[src/rtl/sr_ff_bank.sv]
// sr_ff_bank: bank of clocked SR flip-flops with selectable S=R=1 resolution and conflict monitor.
// Optional saturating conflict counter is built when SR_FF_BANK_CONFLICT_CNT_EN is defined.
module sr_ff_bank #(
    parameter int WIDTH = 8,
    parameter int CNT_W = 8
) (
    input  logic             clk,
    input  logic             rst_n,
    input  logic             en,
    input  logic [WIDTH-1:0] s,
    input  logic [WIDTH-1:0] r,
    input  logic [1:0]       mode,
    input  logic             clr_cnt,
    output logic [WIDTH-1:0] q,
    output logic [WIDTH-1:0] qb,
    output logic             conflict,
    output logic [CNT_W-1:0] conflict_cnt
);
    logic [WIDTH-1:0] q_r;
    logic [WIDTH-1:0] res;
    logic [WIDTH-1:0] q_next;
    logic             conflict_next;

    // next state per channel: set, reset, hold, or the mode-selected result where s=r=1
    always_comb begin
        res           = (mode == 2'b00) ? q_r : (mode == 2'b01) ? '1 : (mode == 2'b10) ? '0 : ~q_r;
        q_next        = (s & ~r) | (~s & ~r & q_r) | (s & r & res);
        conflict_next = en & |(s & r);
    end

    // channel state and one-cycle conflict flag
    always_ff @(posedge clk or negedge rst_n) begin
        if (!rst_n) begin
            q_r      <= '0;
            conflict <= 1'b0;
        end else begin
            if (en) q_r <= q_next;
            conflict <= conflict_next;
        end
    end

    assign q  = q_r;
    assign qb = ~q_r;

`ifdef SR_FF_BANK_CONFLICT_CNT_EN
    logic [CNT_W-1:0] cnt_r;

    // saturating count of conflict cycles; clear wins over increment
    always_ff @(posedge clk or negedge rst_n) begin
        if (!rst_n) cnt_r <= '0;
        else if (clr_cnt) cnt_r <= '0;
        else if (conflict_next && cnt_r != '1) cnt_r <= cnt_r + CNT_W'(1);
    end

    assign conflict_cnt = cnt_r;
`else
    logic unused_clr_cnt;

    assign unused_clr_cnt = clr_cnt;
    assign conflict_cnt   = '0;
`endif
endmodule

[config.mk]
export PLATFORM = ihp-sg13g2
export DESIGN_NAME = sr_ff_bank
export DESIGN_NICKNAME = d
export VERILOG_FILES = /design/src/rtl/sr_ff_bank.sv
export SDC_FILE = /design/constraint.sdc
export NUM_CORES = 1
export LEC_CHECK = 0
export ABC_AREA = 1
export BUFFER_PORTS_ARGS = -buffer_cell sg13g2_buf_2
export CAP_MARGIN = 5
export CORE_AREA = 18 18 81 84
export DETAILED_ROUTE_END_ITERATION = 8
export DIE_AREA = 0 0 99 102
export SLEW_MARGIN = 20
export SYNTH_ARGS = -nofsm -noshare
export SYNTH_HDL_FRONTEND = slang
export SYNTH_SLANG_ARGS = --single-unit
[constraint.sdc]
create_clock -name clk -period 0.8 [get_ports clk]
set_input_delay 0.04 -clock clk [delete_from_list [all_inputs] [get_ports clk]]
set_output_delay 0.04 -clock clk [all_outputs]
set_load 0.005 [all_outputs]
; ---- Word-level counts from Yosys, hierarchy flattened
; Cells that the tools add are included.
[op_classes]
bitwise_logic = 11
n_reduce_logical = 2
eq_ne = 2
mux = 3
[op_table]
columns = operator, count
row1 = AND 8 bit, 5
row2 = 2-to-1 mux 8 bit, 3
row3 = inverter 8 bit, 3
row4 = bitwise OR 8 bit, 2
row5 = OR reduction 8 bit, 1
row6 = "equality test 2 x 1 -> 1 bit, second input constant", 1
row7 = "equality test 2 bit, second input constant", 1
row8 = zero test 2 bit, 1
row9 = AND 1 bit, 1
[totals]
out_inout_bits = 25
regBits = 9
input_bits = 22

; ---- Longest topological paths before layout
; Gate-level depths: netlist of the first run.
[depth]
ltp_word = 6
mapped_depth = 5
ltp_nobuf = 5

; ---- Least setup slack after synthesis of the first run
; No wires, ideal clock.
[synth_path]
path_kind = register -> register
from = register q_r[5] (netlist: q[5])
to = register q_r[5] (netlist: q[5])
stages_incl_launch_ff = 6
setup_ns = 0.121
synth_period_minus_slack_ns = 0.516
path_buffers = 0
setup_slack_ns = 0.284
required_time_ns = 0.679
arrival_ns = 0.395
cell_sequence = dfrbpq_1 -> nand2_1 -> nand2_1 -> nand2_2 -> nand2_2 -> a21oi_2
[synth_between]
elab_chain_cells = 6
word_cells_on_any_way = 8
classes_between = mux (3) / bitwise (5)
[synth_rtl]
columns = element, line_no
row1 = start: declaration, 19  ; logic [WIDTH-1:0] q_r;
row2 = start signal: assignment, 37  ; if (en) q_r <= q_next;
row3 = inverter 8 bit, 26  ; res = (mode == 2'b00) ? q_r : (mode == 2'b01) ? '1 : (mode == 2'b10) ? '0 : ~q_r;
row4 = 2-to-1 mux 8 bit (3 in series), 26
row5 = AND 8 bit, 27  ; q_next = (s & ~r) | (~s & ~r & q_r) | (s & r & res);
row6 = bitwise OR 8 bit (*), 27
; Mark *: on every way between the ends. The rest lies on a longest branch, timed or not.
; A chain may end at the register's enable or synchronous reset.

; ---- Worst setup path after layout of the first run
[layout_path]
from = input r[5]
to = register conflict
[layout_between]
elab_chain_cells = 3
[layout_rtl]
columns = element, line_no
row1 = start: declaration, 11  ; input logic [WIDTH-1:0] r,
row2 = AND 8 bit, 28  ; conflict_next = en & |(s & r);
row3 = OR reduction 8 bit, 28
row4 = AND 1 bit, 28
row5 = net conflict_next, 22  ; logic conflict_next;
row6 = end signal: assignment, 38  ; conflict <= conflict_next;
row7 = end: declaration, 16  ; output logic conflict,
; The timed path passes the listed nets, and every way through them passes these cells.

==> results of run 1 <==
-- cells in the mapped netlist --
cell       n  area share
dfrbpq_1   9        0.39
a21oi_1    9       0.071
nor2_1     2       0.013
buf_16     2       0.079
inv_2      2       0.013
inv_1      9       0.043
o21ai_1   14        0.11
nand2_1   22        0.14
nand2_2    2       0.019
nand3_1    7       0.056
tielo      1      0.0063
buf_1      8       0.051
a21oi_2    1       0.013
-- cell type report --
type                    count  area [sq um]  share of cell area
tie cells                   8         58.06             0.03995
multi-input cells          57         482.6              0.3321
clock inverters             1         5.443            0.003745
flip-flops and latches      9         440.9              0.3034
repair buffers             41         375.6              0.2584
clock buffers               3         27.22             0.01873
inverters                  11         63.50             0.04370
-- state kept, by name, indices dropped and copies added (netlist names) --
signal and cells:
q 8, conflict 1
-- routing by layer --
| layer | part of all wire | up-vias | GRT usage |
|---|---|---|---|
| Metal1 | - | 358 | - |
| Metal2 | 0.59 | 282 | 0.1142 |
| Metal3 | 0.41 | 6 | 0.06317 |
| Metal4 | 0.0058 | 0 | 0 |
| Metal5 | 0 | - | 0 |
-- cell families after synthesis --
group	synth area share
AND/OR/NAND/NOR	0.2270
AO/OA/AOI/OAI	0.1952
buffers and inverters	0.1857
flip-flops	0.3857
other	0.006349
-- layout by cell type, fill, tap and decap left out --
cell type      instances
nand3_1                7
inv_1                 10
nand2_2                2
tielo                  8
dfrbpq_1               9
buf_1                  2
a21oi_2                1
o21ai_1               14
a21oi_1                9
nor2_1                 2
dlygate4sd3_1          1
inv_2                  2
nand2_1               22
buf_2                 41
-- timing repair --
item                       CTS  global route
hold buffers                 0             1
setup endpoints to repair    0             0
hold endpoints to repair     0             1
-- tightest hold or removal path, delay by kind of cell --
kind,cells,cell delay [ps]
buffers and inverters,1,70
AND/OR/NAND/NOR,1,40
AO/OA/AOI/OAI,1,40
-- path summary, 6_finish.rpt --
path / from / to / slack, ps
setup / recovery: r[5] / conflict$_DFF_PN0_ / 140
hold / removal: s[0] / q[0]$_DFFE_PN0P_ / 50
setup reg to reg: q[1]$_DFFE_PN0P_ / q[1]$_DFFE_PN0P_ / 220
hold reg to reg: q[5]$_DFFE_PN0P_ / q[5]$_DFFE_PN0P_ / 340
max in group asynchronous: rst_n / q[2]$_DFFE_PN0P_ / 490
min in group asynchronous: rst_n / q[1]$_DFFE_PN0P_ / 110
-- power groups by stage --
stage | Clock, mW | Sequential, mW | Combinational, mW
final | 0.186 | 0.711 | 0.279
after global routing | 0.225 | 0.717 | 0.315
after CTS | 0.197 | 0.711 | 0.281
after detailed placement | 0 | 0.720 | 0.280
after global placement | 0 | 0.718 | 0.270
after floorplan | 0 | 0.717 | 0.127
==> results.json, run 1 <==
{
  "design.core.area_sq_um": 4010,
  "n_fill_cell": 274,
  "grt_first_pass_wirelength_microns": 4550,
  "intPower_mw": 0.8953,
  "cts.sinks": 9,
  "pwr-share-seq": 0.605,
  "cts.repair.resized": 0,
  "maxSlewViolCount": 0,
  "tritoncts": "built",
  "route.final.wire_length_microns": 3096,
  "finalHoldWorstSlack_ps": 49.34,
  "postRouteAntennaNets": 0,
  "gp_congestion": 0.5080,
  "detailedRoute.firstIterationViolations": 24,
  "cp_slowest_cell": "dlygate4sd3_1",
  "finalHoldViolations": 0,
  "grt_setup_unrepaired": "no",
  "area_growth_syn_to_layout_pct": 27.14,
  "worst_slack_ps": 144.0,
  "yosys_warnings": 1,
  "timing.setup.tns_ps": 0,
  "avgSynthCellArea_sq_um": 12.99,
  "critical_path_depth": 6,
  "first_global_vias": 689,
  "synth_cells": 88,
  "slew_headroom": 0.9497,
  "post_dp_cell_area_sq_um": 1404,
  "die_y_microns": 102,
  "vdd_ir_drop_max_v": 0.003806,
  "drt-vias-per-instance": 4.969,
  "global_route.overflow_total": 0,
  "max_fanout_violation_count": 0,
  "start_kind": "input port",
  "total_placed_cells_including_tap_cells": 125,
  "detail_route.first_pass.iterations": 4,
  "crit_path_end_kind": "flip-flop",
  "clock-skew-final_ps": 0,
  "path_common_cell": "nand2_1",
  "routedWlPerCell_microns": 23.82,
  "timing.critical_path.buf_inv": 2,
  "critical_path_arrival_ps": 700,
  "synth_seq_area_share": 0.3857,
  "timing_worst_slew_pin_value_ps": 126.2,
  "wirelength_metal2_microns": 1812,
  "fin_crit_sh": 0.8200,
  "share_of_total_power_consumed_by_net_switching": 0.2389,
  "tritoncts.num_buffers": 3,
  "combinationalPowerShare": 0.237,
  "later_pin_clock_latency_in_the_skew_report_ps": 160,
  "outcome": "complete, no violations",
  "grt_usage": 0.04307,
  "utilization": 0.3624,
  "finish.instance_area_sq_um": 1453,
  "dr_wl_metal4_microns": 18,
  "synthesis.area_sq_um": 1143,
  "instances_no_fill": 130,
  "whs_path_depth": 3,
  "power.density_nw_per_um2": 809.5,
  "antennaDiodeCount": 0,
  "num_rows": 17,
  "nNetsFinal": 153,
  "cts-root-to-sink-buffers": 2,
  "crit_chain": "dlygate4sd3_1, buf_2, nand2_1, nand2_1, nor2_1, a21oi_1",
  "post_route_cells_drive_above_1_share": 0.3538,
  "finalPower_mw": 1.176,
  "place_worst_setup_slack_ps": 185.0,
  "maxClockFrequency_mhz": 1524,
  "power.clock.fraction": 0.158,
  "floorplan.die_area_sq_um": 10100,
  "synth-seq-cells": 9,
  "grt_max_degree": 9,
  "finalSetupViolations": 0,
  "tapcell.inserted": 0,
  "critPathKind": "in2reg",
  "critical_path.top_delay_family": "buffers and inverters",
  "clk_root_buffer_cell": "buf_2",
  "antenna_found_initial": 0,
  "post-cts-setup-buffer-count": 0,
  "worstPathMaxFanout": 2,
  "hold_class": "in2reg",
  "clk_pin_slew_worst_paths_ps": 60,
  "p_leak_nw": 164.2,
  "netSwitchingPower_mw": 0.2810,
  "worstPathRequired_ps": 850,
  "r2r.worst_path.cells": 3,
  "drc": 0,
  "max_cap_viol_count": 0,
  "io_buffer_count": 37,
  "synthDistinctLibCells": 13,
  "cts-htree-levels": 1,
  "die_w_microns": 99,
  "timing.critical_path.slowest_cell_delay_ps": 360,
  "finalWorstPathRequiredPeriod_ps": 656.0,
  "num_io_pins": 47,
  "detailedPlacementHpwl_microns": 2567,
  "floorplan.initialDensity": 0.2851,
  "vias": 646,
  "route.metal3.wl_microns": 1265
}
No activity file was read; power rests on OpenSTA's default activity.
==> run 2, diff against run 1 <==
ABC_AREA = 0   (was 1)
==> run 2 against run 1 <==
Effect of this change: wire length down 3.3%; design area is 1.4% lower; sequential power about the same; total power down 1.2%; worst setup slack improved by 82 ps; sequential share of layout area is 0.42 points higher; area after synthesis down 3.3%; count of clock-buffer cells in the layout is the same; global-route usage is 0.052 points higher; largest power group unchanged; highest routed layer unchanged.
==> results.json, run 2 <==
{
  "synthDistinctLibCells": 14,
  "vias": 647,
  "postRouteAntennaNets": 0,
  "route.final.wire_length_microns": 2994,
  "timing.setup.tns_ps": 0,
  "tritoncts": "built",
  "power.density_nw_per_um2": 811.3,
  "antenna_found_initial": 0,
  "nNetsFinal": 148,
  "post-cts-setup-buffer-count": 0,
  "detailedRoute.firstIterationViolations": 41,
  "global_route.overflow_total": 0,
  "grt_setup_unrepaired": "no",
  "maxSlewViolCount": 0,
  "slew_headroom": 0.9316,
  "timing.critical_path.buf_inv": 2,
  "cp_slowest_cell": "dfrbpq_1",
  "maxClockFrequency_mhz": 1741,
  "cts-root-to-sink-buffers": 2,
  "critPathKind": "reg2out",
  "clk_root_buffer_cell": "buf_2",
  "first_global_vias": 709,
  "crit_chain": "inv_1, buf_2",
  "start_kind": "flip-flop",
  "detailedPlacementHpwl_microns": 2514,
  "routedWlPerCell_microns": 23.95,
  "layout_common_cells": "buf_2, inv_1, dfrbpq_1",
  "critical_path.top_delay_family": "flip-flops",
  "synth_top_area_frac": 0.3991,
  "finalHoldViolations": 0,
  "clock-skew-final_ps": 0,
  "tritoncts.num_buffers": 3,
  "yosys-top-cells-area": "dfrbpq_1, a221oi_1, inv_1, a21oi_1, o21ai_1",
  "drc": 0,
  "vdd_ir_drop_max_v": 0.006725,
  "timing.critical_path.slowest_cell_delay_ps": 220,
  "grt_max_degree": 9,
  "cts_hold_buf": 0,
  "fin_crit_sh": 0.7180,
  "multi_input_comb_area_sq_um": 450.0,
  "post_route_cells_drive_above_1_share": 0.3200,
  "io_buffer_count": 37,
  "synthesis.area_sq_um": 1105,
  "cts.sinks": 9,
  "yosys_most_used_dff": "dfrbpq_1",
  "later_pin_clock_latency_in_the_skew_report_ps": 160,
  "clk_pin_slew_worst_paths_ps": 60,
  "outcome": "complete, no violations",
  "floorplan.die_area_sq_um": 10100,
  "grt_first_pass_wirelength_microns": 4766,
  "crit_path_end_kind": "output port",
  "max_fanout_violation_count": 0,
  "cts-htree-levels": 1,
  "regArea_sq_um": 440.9,
  "mostFrequentLayoutCell": "buf_2",
  "synth_cells": 84,
  "finalSetupViolations": 0,
  "p_leak_nw": 166.2,
  "num_rows": 17,
  "antennaDiodeCount": 0,
  "synth.cells.most_frequent": "inv_1, dfrbpq_1",
  "instances_no_fill": 125,
  "synth_seq_area_share": 0.3991,
  "largest_reg_flops": 8,
  "area_growth_syn_to_layout_pct": 29.72,
  "tapcell.inserted": 0,
  "synth-seq-cells": 9,
  "grt_usage": 0.04360,
  "hold_class": "in2reg",
  "total_placed_cells_including_tap_cells": 121,
  "floorplan.initialDensity": 0.2756,
  "design.core.area_sq_um": 4010,
  "worstPathMaxFanout": 3,
  "worstPathRequired_ps": 760,
  "avgSynthCellArea_sq_um": 13.15,
  "die_y_microns": 102,
  "die_w_microns": 99,
  "yosys_warnings": 1,
  "max_cap_viol_count": 0,
  "gp_congestion": 0.5271,
  "post-synth-top-area-cell": "dfrbpq_1",
  "critical_path_arrival_ps": 530,
  "detail_route.first_pass.iterations": 4,
  "timing_worst_slew_pin_value_ps": 171.4,
  "drt-vias-per-instance": 5.176,
  "n_fill_cell": 272,
  "num_io_pins": 47,
  "post-synth-top-count-cell": "inv_1",
  "finalWorstPathRequiredPeriod_ps": 574.4,
  "cts.repair.resized": 0
}
run 2: cell types whose count changed after synthesis, moves of 4 or more:
cell / change
a221oi_1: +8
a22oi_1: +4
o21ai_1: -6
nor2_1: +6
nand3_1: -7
inv_1: +7
nand2_1: -14
run 2: layout make-up:
class	instances	area share
inverters	16	0.06076
clock inverters	1	0.003797
repair buffers	41	0.2544
multi-input cells	47	0.3139
clock buffers	3	0.01899
tie cells	8	0.04051
flip-flops and latches	9	0.3076
run 2: final timing paths:
kind                       slack, ps             start  cells past startpoint          endpoint
max                              230  q[5]$_DFFE_PN0P_                      2             qb[5]
min                               50              s[3]                      3  q[3]$_DFFE_PN0P_
max reg2reg                      240  q[2]$_DFFE_PN0P_                      3  q[2]$_DFFE_PN0P_
min reg2reg                      330  q[3]$_DFFE_PN0P_                      2  q[3]$_DFFE_PN0P_
max in group asynchronous        500             rst_n                      2  q[7]$_DFFE_PN0P_
min in group asynchronous         90             rst_n                      1  q[6]$_DFFE_PN0P_
run 2: cell families (layout without fill, tap and decap cells):
| logic type | count (synthesis) | after routing | synth area share |
|---|---|---|---|
| AOI/OAI and AO/OA | 28 | 28 | 0.2758 |
| buffers and inverters | 27 | 61 | 0.1872 |
| DFF | 9 | 9 | 0.3991 |
| other | 1 | 8 | 0.006569 |
| and+or+nand+nor | 19 | 19 | 0.1314 |
run 2: layer usage:
| layer | global-route usage | routed length [microns] | vias up |
|---|---|---|---|
| Metal2 | 0.1048 | 1609 | 279 |
| Metal5 | 0 | 0 | - |
| Metal3 | 0.07246 | 1371 | 7 |
| Metal4 | 0 | 12 | 0 |
| Metal1 | - | - | 361 |
run 2: worst min-delay path, cell delays in order:
cell      delay, ps
buf_2            60
a21oi_1          40
a221oi_1         30
run 2: where the power goes:
| group | internal [mW] | total (mW) | switching (mW) |
|---|---|---|---|
| registers | 0.681 | 0.710 | 0.0283 |
| logic | 0.133 | 0.273 | 0.140 |
| clock network | 0.0783 | 0.180 | 0.101 |
run 2: metrics by stage:
stage / power [mW] / hold WS, ps / util / instance area [sq um] / setup slack (ps)
floorplan: 0.8394 / 137.0 / - / 1156 / 276.9
global placement: 0.9883 / 212.5 / 0.3493 / 1401 / 159.8
detailed placement: 0.9967 / 220.5 / 0.3493 / 1401 / 141.9
CTS: 1.174 / 46.11 / 0.3575 / 1433 / 223.2
global route: 1.241 / 36.35 / 0.3575 / 1433 / 167.8
finish: 1.163 / 47.75 / 0.3575 / 1433 / 225.6
